File: config.mk
export PLATFORM = ihp-sg13g2
export DESIGN_NAME = player_bullet_controller
export DESIGN_NICKNAME = d
export VERILOG_FILES = /design/src/rtl/game_pkg.sv /design/src/rtl/free_slot_finder.sv /design/src/rtl/player_bullet_controller.sv
export SDC_FILE = /design/constraint.sdc
export NUM_CORES = 1
export LEC_CHECK = 0
export ABC_AREA = 1
export BUFFER_PORTS_ARGS = -buffer_cell sg13g2_buf_2
export CAP_MARGIN = 20
export CORE_MARGIN = 17
export CORE_UTILIZATION = 35
export DETAILED_ROUTE_END_ITERATION = 8
export GPL_TIMING_DRIVEN = 0
export HOLD_SLACK_MARGIN = 0.08
export PLACE_DENSITY = 0.62
export SETUP_SLACK_MARGIN = 0.15
export SLEW_MARGIN = 20
export SYNTH_ARGS = -nofsm -noshare
export SYNTH_HDL_FRONTEND = slang
export SYNTH_SLANG_ARGS = --single-unit
File: constraint.sdc
create_clock -name clk25 -period 1.72 [get_ports clk25]
set_input_delay 0.258 -clock clk25 [delete_from_list [all_inputs] [get_ports clk25]]
set_output_delay 0.258 -clock clk25 [all_outputs]
set_load 0.1 [all_outputs]
File: src/rtl/game_pkg.sv
// game_pkg: screen geometry and sizing shared by the player and enemy controllers.
package game_pkg;
  localparam int SCREEN_W     = 640;
  localparam int SCREEN_H     = 480;
  localparam int SPRITE_SIZE  = 32;
  localparam int COORD_W      = 10;
  localparam int BULLET_COUNT = 8;

  typedef logic [COORD_W-1:0] coord_t;

  function automatic int idx_w(input int n);
    return n > 1 ? $clog2(n) : 1;
  endfunction
endpackage

File: src/rtl/free_slot_finder.sv
// free_slot_finder: reports whether any slot is free and the lowest free index.
module free_slot_finder
  import game_pkg::*;
#(
  parameter int N = game_pkg::BULLET_COUNT
) (
  input  logic [N-1:0]          active_i,
  output logic                  found_o,
  output logic [idx_w(N)-1:0]   idx_o
);
  localparam int IW = idx_w(N);

  // Scanning downward lets the lowest free index overwrite higher ones.
  always_comb begin
    found_o = 1'b0;
    idx_o   = '0;
    for (int i = N - 1; i >= 0; i--)
      if (!active_i[i]) begin
        found_o = 1'b1;
        idx_o   = IW'(i);
      end
  end
endmodule

File: src/rtl/player_bullet_controller.sv
// player_bullet_controller: synchronises the fire button, rate-limits shots and
// moves a fixed pool of player bullets upward on a periodic tick.
module player_bullet_controller
  import game_pkg::*;
#(
  parameter int BULLET_COUNT    = game_pkg::BULLET_COUNT,
  parameter int MOVE_PERIOD     = 131072,
  parameter int BULLET_SPEED    = 4,
  parameter int COOLDOWN_CYCLES = 2000000,
  parameter int X_OFFSET        = 14
) (
  input  logic                            clk25,
  input  logic                            rst_n,
  input  logic                            fire,
  input  logic [COORD_W-1:0]              player_x,
  input  logic [COORD_W-1:0]              player_y,
  input  logic [BULLET_COUNT-1:0]         bullet_hit,
  output logic [COORD_W*BULLET_COUNT-1:0] bullet_x_flat,
  output logic [COORD_W*BULLET_COUNT-1:0] bullet_y_flat,
  output logic [BULLET_COUNT-1:0]         bullet_active_flat,
  output logic                            shot_fired,
  output logic                            shot_dropped
);
  localparam int IW = idx_w(BULLET_COUNT);
  localparam int TW = idx_w(MOVE_PERIOD);
  localparam int CW = idx_w(COOLDOWN_CYCLES + 1);

  logic [2:0]                           sync_q;
  logic [TW-1:0]                        tick_q, tick_d;
  logic [CW-1:0]                        cool_q, cool_d;
  logic [BULLET_COUNT-1:0][COORD_W-1:0] x_q, x_d, y_q, y_d;
  logic [BULLET_COUNT-1:0]              active_q, active_d;
  logic                                 fired_q, dropped_q;
  logic                                 fire_edge, tick, accept, found;
  logic [IW-1:0]                        free_idx;

  free_slot_finder #(.N(BULLET_COUNT)) u_finder (
    .active_i (active_q),
    .found_o  (found),
    .idx_o    (free_idx)
  );

  // sync_q[1:0] is the metastability pair; sync_q[2] holds the previous level for edge detection.
  assign fire_edge = sync_q[1] & ~sync_q[2];
  assign tick      = tick_q == TW'(MOVE_PERIOD - 1);
  assign accept    = fire_edge && cool_q == '0 && found;
  assign tick_d    = tick ? '0 : tick_q + TW'(1);
  assign cool_d    = accept ? CW'(COOLDOWN_CYCLES - 1) : cool_q - CW'(cool_q != '0);

  always_comb begin
    x_d      = x_q;
    y_d      = y_q;
    active_d = active_q;
    for (int j = 0; j < BULLET_COUNT; j++)
      if (accept && free_idx == IW'(j)) begin
        x_d[j]      = player_x + COORD_W'(X_OFFSET);
        y_d[j]      = player_y;
        active_d[j] = 1'b1;
      end else if (active_q[j] && (bullet_hit[j] || tick)) begin
        active_d[j] = !bullet_hit[j] && y_q[j] >= COORD_W'(BULLET_SPEED);
        if (active_d[j]) y_d[j] = y_q[j] - COORD_W'(BULLET_SPEED);
      end
  end

  always_ff @(posedge clk25 or negedge rst_n)
    if (!rst_n) begin
      sync_q    <= '0;
      tick_q    <= '0;
      cool_q    <= '0;
      x_q       <= '0;
      y_q       <= '0;
      active_q  <= '0;
      fired_q   <= 1'b0;
      dropped_q <= 1'b0;
    end else begin
      sync_q    <= {sync_q[1:0], fire};
      tick_q    <= tick_d;
      cool_q    <= cool_d;
      x_q       <= x_d;
      y_q       <= y_d;
      active_q  <= active_d;
      fired_q   <= accept;
      dropped_q <= fire_edge && !accept;
    end

  assign bullet_x_flat      = x_q;
  assign bullet_y_flat      = y_q;
  assign bullet_active_flat = active_q;
  assign shot_fired         = fired_q;
  assign shot_dropped       = dropped_q;
endmodule

# Word-level counts from Yosys, hierarchy flattened
# Cells that the tools add are included.
# classes
n_addsub,11
magnitude_cmp,8
eq_ne,8
muxes,58
n_bitwise,2
reduce_logical,71
# op_table
op,n
$mux W10,24
$ge A10 B3 Y1 const B,8
$sub A10 B3 Y10 const B,8
$reduce_bool A2 Y1,16
$logic_and A1 B1 Y1,27
$mux W1,24
$mux W3,8
$logic_not A21 Y1,1
$mux W21,1
$reduce_bool A21 Y1,1
$sub A21 B1 Y21,1
$add A17 B1 Y17 const B,1
$eq A17 B17 Y1 const B,1
$mux W17,1
$reduce_and A2 Y1,8
$eq A3 B3 Y1 const B,4
$add A10 B4 Y10 const B,1
$logic_not A1 Y1,9
$logic_or A1 B1 Y1,8
$eq A3 B2 Y1 const B,2
$eq A3 B1 Y1 const B,1
$logic_not A3 Y1,1
$and A1 B1 Y1,1
$not A1 Y1,1
# totals
regBits,211
output_inout_bits,170

# Depth between registers and ports, before layout
# Gate-level depths: netlist (run 1).
# depth
word_depth,12
depth_mapped,18
depth_no_buf,17

# Cells and area by module
# A second synthesis (run 1) with hierarchy kept.
# unflattened
cells_unflattened,1117
hier_area_um2,18777.2
# by_module_without_submodules
mod,n_inst,cells_each,area_each_um2,seq_area_each_um2
player_bullet_controller,1,1098,18604.9,10336.6
free_slot_finder,1,19,172.4,0.0

# Worst setup path before layout (run 1)
# OpenSTA, ideal clock, no wires.
# synth_timing
kind,register to register
startpoint,register y_q (netlist bit bullet_y_flat[12])
endpoint,register y_q (netlist bit bullet_y_flat[12])
arrival_time_ps,1654
setup_slack_ps,-56
stages_incl_launch_ff,19
n_path_buf,1
period_less_slack_ps,1776
cell_sequence,dfrbpq_1 inv_1 nand2b_1 nor2_1 inv_1 nor2_1 inv_1 nor2_1 inv_1 nor2_1 nand2b_1 nor2_1 inv_1 nand3_1 inv_1 nand4_1 buf_2 a21oi_1 nor2_1
# synth_via
elab_chain_len,4
elab_cells_between_ends,8
# synth_rtl
element,line,text
from (decl),player_bullet_controller.sv:31,"logic [BULLET_COUNT-1:0][COORD_W-1:0] x_q, x_d, y_q, y_d;"
from (signal assigned),player_bullet_controller.sv:80,y_q <= y_d;
$sub A10 B3 Y10 / $ge A10 B3 Y1 (equally long branches),"player_bullet_controller.sv:61, player_bullet_controller.sv:60",
$mux W10 / $logic_and A1 B1 Y1 (equally long branches),"player_bullet_controller.sv:61, player_bullet_controller.sv:60",
$mux W10 / $reduce_bool A2 Y1 (equally long branches),n/a,
$mux W10 / $reduce_and A2 Y1 (equally long branches),n/a,
# Several ways; a longest one is shown, not always the timed one. The select of a mux whose other input is x is not followed.
# A chain may end at the register's enable or synchronous reset.

# Worst setup path in the final report (run 1)
# layout_timing
startpoint,register tick_q[2]
endpoint,register tick_q[4]
# layout_via
elab_chain_len,2
elab_cells_between_ends,3
# layout_rtl
element,line,text
from (decl),player_bullet_controller.sv:29,"logic [TW-1:0] tick_q, tick_d;"
from (signal assigned),player_bullet_controller.sv:77,tick_q <= tick_d;
$add A17 B1 Y17 / $eq A17 B17 Y1 (equally long branches),"player_bullet_controller.sv:47, player_bullet_controller.sv:45",
$mux W17 *,player_bullet_controller.sv:47,assign tick_d = tick ? '0 : tick_q + TW'(1);
named net tick_d[4],player_bullet_controller.sv:29,
# The timed path passes the listed nets; every way through them passes the cells marked *.

==> reports/metrics.csv, run 1 <==
stage,metric,value,unit
worst_setup_path,critical path startpoint category,flip-flop,
drt,router iterations before antenna repair,4,
die,tapcells inserted,0,
die,Initial Util,35.59,%
logic_synthesis,Synth warnings,1,
place,Setup WS pre-CTS,-772.0,ps
logic_synthesis,"top cells by area, synth","dfrbpq_1, nand2_1, o21ai_1",
drt,post-route DRC violation count,0,
worst_setup_path,critical path endpoint category,flip-flop,
final_layout,Post-Layout Cell Count,1720,
timing,max-fanout violation count,0,
min_path,HP Class,in -> reg,
cts,worst skew pair latency,310,ps
timing,final setup violation count,187,
place,post-DP HPWL,36010,um
timing,Final Critical Period,2442,ps
worst_setup_path,R2R Setup Slk,-720,ps
timing,Setup WS post-layout,-721.6,ps
die,Ports,201,
timing,Final Hold Viols,0,
timing,setup repair after global routing missed its margin,true,
worst_setup_path,kind of critical path,reg -> reg,
logic_synthesis,mean post-synth cell area,15.68,sq um
place,Placed Instances,1467,
timing,fmax,409.6,MHz
worst_setup_path,Reg2Reg Launch Point,tick_q[2]$_DFF_PN0_,
worst_setup_path,crit-path max FO,3,
cts,CTS tree,built,
logic_synthesis,sequential area share after synthesis,55.81,%
logic_synthesis,cell accounting for the most synthesized area,dfrbpq_1,
die,die width,264.0,um
timing,Clock Skews,7.628,ps
timing,Final Max Tran Viols,0,
timing,Worst-Margin Slew,539.2,ps
worst_setup_path,Worst path slowest cell,dfrbpq_2,
drt,Vias/cell,5.906,
cts,CTS Root Cell,buf_8,
final_layout,Filler Cells Inserted,2738,
place,Placer Congestion,0.5621,
cts,Clock transition at path regs,30,ps
cts,cts bufs inserted,32,
worst_setup_path,Critical Path Most Common Cell,buf_2,
cts,Clock Sinks,211,
min_path,hold path depth,3,
flow_run,Max Cap Viol,0,
global_routing,vias in the first global route,9998,
logic_synthesis,post-synthesis cell area,18520,sq um
worst_setup_path,Worst path max stage delay,200,ps
die,Die Height,264.0,um
logic_synthesis,share of the synthesized area in the top cell type,55.81,%
pwr,leakage,1777,nW
drt,vias,10158,
pwr,Power Density,419.6,nW/um^2
timing,fin crit share,142.0,%
cts,CTS max path bufs,3,
die,Die ar.,69720,sq um
final_layout,share of layout cells above drive strength 1,39.59,%
min_path,hold path start,bullet_hit[7],
global_routing,first-pass GRT wire length,73380,um
status,failing checks,setup timing,
global_routing,Overflow after GRT,0,
timing,Worst slew margin,78.49,%
worst_setup_path,CP Data Required Time,1910,ps
die,core box area,52040,sq um
final_layout,Inserted Diodes,0,
logic_synthesis,library cells used by synthesis,25,
final_layout,final core occ,54.31,%
global_routing,gr usage total,9.153,%
drt,1st-iter DRT viols,533,
logic_synthesis,top-count cell post-synth,nand2_1,
worst_setup_path,CP arrival,2630,ps
global_routing,initial antenna violation count,0,
place,IO buf count,199,
global_routing,pin count of the biggest net entering global routing,9,
pwr,Max VDD drop,0.01738,V
min_path,Worst Hold Path EP,bullet_active_flat[7]$_DFFE_PN0P_,
place,area post-placement,21020,sq um
die,num rows,60,
worst_setup_path,Reg-to-Reg End,tick_q[4]$_DFF_PN0_,
drt,mean routed wirelength per cell,30.26,um
logic_synthesis,commonest cells in the netlist,"nand2_1, dfrbpq_1, o21ai_1",
cts,H-tree depth,2,
logic_synthesis,ys flop type,dfrbpq_1,
logic_synthesis,#FFs+latches synth,211,
final_layout,cell area after layout,28260,sq um
logic_synthesis,Post-Syn Nets,1212,
status,status,"finished, violations left",
drt,DRT Wirelength,52060,um
worst_setup_path,worst r2r path cells,33,
logic_synthesis,Syn Inst Count,1181,
drt,final antenna-violating net count,0,
final_layout,nets,1751,
final_layout,area grow syn2layout,52.58,%
## report_power, final
part | internal, mW | total, mW | switching [mW]
sequential | 6.57 | 6.71 | 0.138
combinational | 0.292 | 1.03 | 0.740
clock | 2.65 | 4.12 | 1.47
total | 9.51 | 11.9 | 2.35
## placed cells by master (no fill, tap or decap)
cell,Yosys,layout
buf_16,0,94
buf_4,13,15
nor2b_2,0,2
inv_1,101,87
buf_1,11,178
a21oi_1,60,22
nand2b_2,0,2
inv_2,2,12
nor2_1,108,77
a21oi_2,0,38
nand2_2,15,138
and2_1,7,7
nor3_2,11,12
o21ai_1,167,167
nor2_2,1,32
xor2_1,14,14
inv_8,0,3
nor2b_1,19,17
a21o_1,2,2
xnor2_1,13,13
nor3_1,25,24
buf_8,5,61
nand2_1,256,133
nand3_1,82,82
dlygate4sd3_1,0,1
nand2b_1,19,17
inv_4,0,1
dfrbpq_1,211,180
nand4_1,8,8
nand3b_1,4,4
buf_2,21,240
or2_1,6,6
dfrbpq_2,0,31
## layer usage
layer	part of all wire, %	GRT usage (%)	vias up	wire [um]
Metal1	-	-	5108	-
Metal2	52	22.15	4753	26920
Metal3	44	14.82	295	22910
Metal4	4.3	0.3894	2	2222
Metal5	0.0019	0	-	1
## flip-flops by register name (all words and copies together), names as in the netlist
name                flops
bullet_x_flat          80
bullet_y_flat          80
cool_q                 21
tick_q                 17
bullet_active_flat      8
sync_q                  3
shot_dropped            1
shot_fired              1
## repair_timing
| action | CTS | global route |
|---|---|---|
| resized for setup | 285 | 287 |
| pin swaps | 24 | 79 |
| hold buffers | 1 | 0 |
| setup endpoints to repair | 177 | 195 |
| endpoints found under the hold margin | 1 | 0 |
| setup buffers | 142 | 76 |
## how the worst max path moves through the flow
stage                        startpoint                       endpoint  slack [ps]
global placement                  rst_n   bullet_y_flat[5]$_DFFE_PN0P_       -1490
CTS                 tick_q[1]$_DFF_PN0_            tick_q[4]$_DFF_PN0_        -460
finish              tick_q[2]$_DFF_PN0_            tick_q[4]$_DFF_PN0_        -720
detailed placement  tick_q[0]$_DFF_PN0_  bullet_y_flat[26]$_DFFE_PN0P_        -770
global route        tick_q[2]$_DFF_PN0_            tick_q[4]$_DFF_PN0_        -850
floorplan           tick_q[1]$_DFF_PN0_  bullet_y_flat[43]$_DFFE_PN0P_          50
## area by class of cell
cell class                      count  area [sq um]  area share, %
Sequential cell                   211         10390          36.78
Multi-Input combinational cell    817          7835          27.72
Timing Repair Buffer              505          6486          22.95
Buffer                             50          1486          5.258
Clock buffer                       34          1433          5.072
Inverter                          103         626.0          2.215
## per-stage QoR
stage	TNS, ps	power, mW	hold WS, ps
2_1_floorplan	0	7.346	183.6
5_1_grt	-72250	12.15	163.9
6_report	-50100	11.86	180.0
4_1_cts	-28210	11.79	164.8
3_3_place_gp	-326800	7.671	211.1
3_5_place_dp	-74630	7.666	213.3
## worst max-delay path, delay by kind of cell (launching register included)
kind	cells	cell delay [ps]
and+or+nand+nor	3	170
DFF	1	200
buffers and inverters	30	1950
## kinds of logic after synthesis
logic type | share of synthesized area [%]
AND/OR/NAND/NOR | 24.66
XOR/XNOR | 2.116
AO/OA/AOI/OAI | 11.26
buffers and inverters | 6.162
flip-flops | 55.81
No activity file was read; power rests on OpenSTA's default activity.
==> run 2: changes to the inputs <==
- CORE_UTILIZATION: 35 -> 30
- PLACE_DENSITY: 0.62 -> 0.55
==> run 2 against run 1 <==
  * The run still ends with setup timing unresolved
  * Cell area down 1.6%
  * Hold slack better by 1.4 ps
  * Total power down 0.38%
  * Clock power about the same
  * Critical path type unchanged
==> reports/metrics.csv, run 2 (synthesized netlist as in run 1, its figures left out) <==
stage,metric,value,unit
pwr,leakage,2336,nW
die,Die ar.,79790,sq um
final_layout,cell area after layout,27800,sq um
worst_setup_path,kind of critical path,reg -> reg,
cts,Clock transition at path regs,30,ps
timing,Worst-Margin Slew,546.5,ps
drt,vias,9973,
timing,setup repair after global routing missed its margin,true,
status,failing checks,setup timing,
timing,Setup WS post-layout,-590.6,ps
timing,Final Hold Viols,0,
pwr,Power Density,425.0,nW/um^2
drt,router iterations before antenna repair,5,
timing,fin crit share,134.3,%
worst_setup_path,critical path startpoint category,flip-flop,
drt,DRT Wirelength,52760,um
drt,mean routed wirelength per cell,30.78,um
worst_setup_path,crit-path max FO,2,
timing,final setup violation count,162,
final_layout,most frequent cells in the layout,"buf_2, buf_1, dfrbpq_1",
die,Die Height,282.5,um
worst_setup_path,CP arrival,2500,ps
cts,CTS Root Cell,buf_8,
worst_setup_path,critical path endpoint category,flip-flop,
pwr,total power,11.81,mW
final_layout,"commonest non-fill, non-tap cell in the layout",buf_2,
global_routing,gr busiest metal,Metal2,
drt,final antenna-violating net count,0,
global_routing,gr usage total,8.335,%
drt,post-route DRC violation count,0,
final_layout,nets,1745,
die,tapcells inserted,0,
die,Ports,201,
die,num rows,65,
cts,cts bufs inserted,32,
timing,worst hold slack,181.4,ps
global_routing,pin count of the biggest net entering global routing,9,
timing,Final Max Tran Viols,0,
status,status,"finished, violations left",
place,area post-placement,21020,sq um
global_routing,Metal2 Resource Use GR,19.98,%
timing,Clock Skews,14.62,ps
flow_run,Max Cap Viol,0,
global_routing,Overflow after GRT,0,
place,post-DP HPWL,37950,um
pwr,Max VDD drop,0.01002,V
die,Initial Util,30.38,%
cts,CTS tree,built,
worst_setup_path,CP Data Required Time,1900,ps
timing,fmax,432.8,MHz
cts,CTS max path bufs,3,
cts,worst skew pair latency,310,ps
global_routing,grt Metal4 use,0.1289,%
final_layout,share of layout cells above drive strength 1,36.46,%
final_layout,area grow syn2layout,50.08,%
global_routing,first-pass GRT wire length,76400,um
final_layout,Inserted Diodes,0,
global_routing,vias in the first global route,10029,
global_routing,initial antenna violation count,0,
cts,H-tree depth,2,
timing,final setup TNS,-21990,ps
drt,Vias/cell,5.819,
timing,Worst slew margin,78.21,%
global_routing,grt Metal3 use,13.85,%
die,die width,282.5,um
place,Placer Congestion,0.5729,
place,Setup WS pre-CTS,-847.6,ps
min_path,HP Class,in -> reg,
timing,Final Critical Period,2311,ps
cts,Clock Sinks,211,
timing,max-fanout violation count,0,
place,IO buf count,199,
die,core box area,60970,sq um
drt,1st-iter DRT viols,495,
-- run 2: changes by cell type in the layout (fill, tap and decap cells not counted), sizes merged --
cell	change
buf	-6
-- run 2: worst paths after layout --
kind / start / to / slack, ps / cells after the start
setup / recovery: tick_q[0]$_DFF_PN0_ / tick_q[12]$_DFF_PN0_ / -590 / 26
max in group asynchronous: rst_n / bullet_y_flat[63]$_DFFE_PN0P_ / 390 / 6
min in group asynchronous: rst_n / bullet_y_flat[73]$_DFFE_PN0P_ / 500 / 3
setup reg to reg: tick_q[0]$_DFF_PN0_ / tick_q[12]$_DFF_PN0_ / -590 / 26
hold / removal: bullet_hit[6] / bullet_active_flat[6]$_DFFE_PN0P_ / 180 / 3
hold reg to reg: sync_q[0]$_DFF_PN0_ / sync_q[1]$_DFF_PN0_ / 210 / 0
-- run 2: report_power, final --
part | switching, mW | internal, mW
clock network | 1.47 | 2.65
logic | 0.716 | 0.278
registers | 0.138 | 6.56
total | 2.32 | 9.49
-- run 2: metal layers --
layer   share of wire (%)  wire (um)  up-vias
Metal2                 51      27140     4672
Metal3                 46      24300      202
Metal5                  0          0        -
Metal4                2.5       1321        0
Metal1                  -          -     5099
-- run 2: area by class of cell --
type,count,area [sq um]
timing repair buffer,499,6196
clock buffer,34,1433
inverter,103,600.6
fill,3559,33180
buffer,50,1450
sequential,211,10390
multi-input combinational,817,7731
-- run 2: critical path: stages, from the launching register on --
cell and delay, ps:
dfrbpq_2 180, nand2_2 60, nor3_2 90, nand4_1 160, nor3_2 120, nand4_1 130
buf_1 90, buf_1 60, buf_1 60, buf_1 70, buf_2 70, buf_1 60
buf_1 60, buf_1 70, buf_2 70, buf_1 70, buf_1 80, buf_1 70
buf_1 60, buf_1 60, buf_1 60, buf_1 60, buf_1 60, buf_2 70
buf_2 70, buf_2 80, xnor2_1 90
-- run 2: per-stage QoR --
step	util, %	std cells
2_1_floorplan	-	1181
6_report	45.59	1714
5_1_grt	45.59	1714
3_3_place_gp	33.44	1380
4_1_cts	43.68	1666
3_5_place_dp	34.48	1467
-- run 2: timing repair --
action,in CTS,in global routing
setup buffers,164,48
resized for setup,360,136
hold endpoints to repair,1,0
hold buffers,1,0
setup endpoints to repair,178,196
pin swaps,39,18
==> run 3: changes to the inputs <==
- ABC_AREA: 1 -> unset
==> run 3 against run 2 <==
  * The flow now finishes without violations
  * Sequential power is 6.0% higher
  * Via count down 16%
  * Cell area down 16%
  * Count of clock-buffer cells in the layout did not move
  * Total power up 7.9%
  * Synthesized cell count is 19% lower
  * Worst setup slack better by 700 ps
  * Utilization shrank 6.4 points
  * Register-to-register slack better by 700 ps
  * Non-clock buffer count down 164
  * Largest cell class unchanged
==> reports/metrics.csv, run 3 <==
stage,metric,value,unit
die,Die ar.,78950,sq um
die,Initial Util,30.72,%
cts,cts bufs inserted,32,
logic_synthesis,post-synthesis cell area,18300,sq um
logic_synthesis,Post-Syn Nets,986,
worst_setup_path,critical path endpoint category,flip-flop,
logic_synthesis,mux share of post-synthesis cell area,8.328,%
die,Die Height,281.0,um
global_routing,gr usage total,8.158,%
logic_synthesis,library cells used by synthesis,33,
worst_setup_path,critical path startpoint category,flip-flop,
global_routing,initial antenna violation count,0,
final_layout,Inserted Diodes,0,
worst_setup_path,kind of critical path,reg -> reg,
drt,post-route DRC violation count,0,
final_layout,most frequent cells in the layout,"buf_2, dfrbpq_1, buf_1",
timing,Final Hold Viols,0,
timing,final setup violation count,0,
logic_synthesis,Syn Inst Count,955,
logic_synthesis,mean post-synth cell area,19.16,sq um
global_routing,Overflow after GRT,0,
place,post-DP HPWL,39480,um
timing,Final Critical Period,1608,ps
drt,Vias/cell,6.440,
timing,Worst-Margin Slew,396.9,ps
drt,router iterations before antenna repair,4,
logic_synthesis,"top cells by area, synth","dfrbpq_1, mux2_1, o21ai_1",
logic_synthesis,simple-gate portion of the synthesized area,18.66,%
cts,worst skew pair latency,310,ps
final_layout,Post-Layout Cell Count,1305,
timing,fin crit share,93.46,%
timing,worst hold slack,140.7,ps
cts,CTS Root Cell,buf_8,
cts,Clock Sinks,211,
cts,H-tree depth,2,
logic_synthesis,post-synthesis xor/xnor area fraction,5.870,%
cts,Clock transition at path regs,30,ps
logic_synthesis,top-count cell post-synth,dfrbpq_1,
pwr,Max VDD drop,0.01540,V
die,die width,281.0,um
die,num rows,64,
drt,mean routed wirelength per cell,38.79,um
logic_synthesis,commonest cells in the netlist,"dfrbpq_1, mux2_1, nand2_1",
timing,setup repair after global routing missed its margin,true,
final_layout,area grow syn2layout,27.60,%
drt,vias,8404,
timing,max-fanout violation count,0,
logic_synthesis,#FFs+latches synth,211,
logic_synthesis,ys flop type,dfrbpq_1,
logic_synthesis,post-synthesis compound-gate area fraction,6.444,%
logic_synthesis,share of the synthesized area in the top cell type,56.48,%
logic_synthesis,Synth warnings,1,
flow_run,Max Cap Viol,0,
worst_setup_path,CP Data Required Time,1900,ps
timing,Final Max Tran Viols,0,
worst_setup_path,worst r2r path cells,11,
global_routing,pin count of the biggest net entering global routing,9,
min_path,hold path depth,2,
logic_synthesis,largest family of logic cells by synthesized area,simple AND/OR/NAND/NOR gates,
final_layout,share of layout cells above drive strength 1,27.59,%
place,Placed Instances,1213,
final_layout,nets,1336,
die,tapcells inserted,0,
place,IO buf count,188,
cts,CTS max path bufs,3,
status,status,"complete, no violations",
place,Placer Congestion,0.5697,
cts,CTS tree,built,
pwr,Power Density,545.8,nW/um^2
die,core box area,59570,sq um
worst_setup_path,CP arrival,1790,ps
final_layout,Reg area,10360,sq um
timing,fmax,622.1,MHz
timing,Clock Skews,11.30,ps
min_path,HP Class,in -> reg,
final_layout,Filler Cells Inserted,3701,
logic_synthesis,cell accounting for the most synthesized area,dfrbpq_1,
final_layout,"commonest non-fill, non-tap cell in the layout",buf_2,
drt,DRT Wirelength,50620,um
timing,Worst slew margin,84.17,%
worst_setup_path,crit-path max FO,8,
die,Ports,201,
pwr,leakage,2420,nW
global_routing,first-pass GRT wire length,72170,um
logic_synthesis,sequential area share after synthesis,56.48,%
global_routing,vias in the first global route,8782,
drt,final antenna-violating net count,0,
final_layout,area of the multi-input gates,7347,sq um
drt,1st-iter DRT viols,352,
==> run 3: cell types whose count changed after synthesis, sizes merged, moves of 18 or more <==
cell / delta
nor2: -49
nor4: +40
buf: +19
nand2: -186
xor2: +18
a21oi: -21
nand4: +23
mux2: +84
inv: -77
xnor2: +29
o21ai: -93
nand3: -43
==> run 3: area by class of cell <==
class                   instances  area share [%]
inverters                      26          0.6061
plain buffers                  69           3.644
flip-flops and latches        211           44.37
clock buffers                  34           6.138
multi-input cells             649           31.46
repair buffers                316           13.78
==> run 3: power breakdown <==
group / total, mW / internal [mW] / switching (mW)
Sequential: 7.10 / 6.88 / 0.226
Clock: 4.10 / 2.65 / 1.45
Combinational: 1.54 / 0.428 / 1.11
==> run 3: cells by family (layout without fill, tap and decap cells) <==
family                 after synthesis  count (layout)
AND/OR/NAND/NOR                    366             366
flip-flops                         211             211
XOR/XNOR                            74              74
multiplexers                        84              84
AO/OA/AOI/OAI                      125             125
buffers and inverters               95             445
==> run 3: worst max-delay path, cell delays in order, from the launching register on <==
cell	delay, ps
dfrbpq_2	190
nor4_2	200
buf_1	120
and4_1	180
buf_8	90
buf_8	70
and2_2	100
nand3_1	110
buf_8	130
buf_16	80
buf_16	80
mux2_1	130
==> run 3: stage by stage <==
step / power (mW) / cell area, sq um / setup TNS (ps) / setup WS (ps) / util, %
final: 12.75 / 23350 / 0 / 112.4 / 39.20
after global placement: 8.585 / 20010 / -301410 / -1542 / 33.59
after detailed placement: 8.570 / 20520 / -23640 / -491.6 / 34.44
after CTS: 12.70 / 22550 / 0 / 157.8 / 37.85
after global routing: 13.07 / 23350 / 0 / 77.26 / 39.20
after floorplan: 8.132 / 18300 / 0 / 171.8 / -
==> run 3: worst paths after layout <==
path	startpoint	end	slack (ps)
worst max-delay path	cool_q[8]$_DFF_PN0_	bullet_x_flat[49]$_DFFE_PN0P_	110
worst min-delay path	player_x[1]	bullet_x_flat[61]$_DFFE_PN0P_	140
max in group asynchronous	rst_n	bullet_x_flat[62]$_DFFE_PN0P_	570
worst max register to register	cool_q[8]$_DFF_PN0_	bullet_x_flat[49]$_DFFE_PN0P_	110
worst min register to register	sync_q[0]$_DFF_PN0_	sync_q[1]$_DFF_PN0_	210
min in group asynchronous	rst_n	bullet_y_flat[69]$_DFFE_PN0P_	490
==> run 3: what timing repair did <==
item / 4_1_cts / 5_1_grt
hold buffers: 1 / 0
endpoints found under the setup margin: 165 / 157
hold endpoints to repair: 1 / 0
resized for setup: 87 / 77
setup buffers: 25 / 32
pin swaps: 16 / 16
==> run 3: layer usage <==
| metal | vias to the layer above | global-route usage [%] | routed length [um] |
|---|---|---|---|
| Metal1 | 4203 | - | - |
| Metal4 | 0 | 0.01081 | 997 |
| Metal2 | 4053 | 18.04 | 24280 |
| Metal5 | - | 0 | 0 |
| Metal3 | 148 | 14.84 | 25340 |
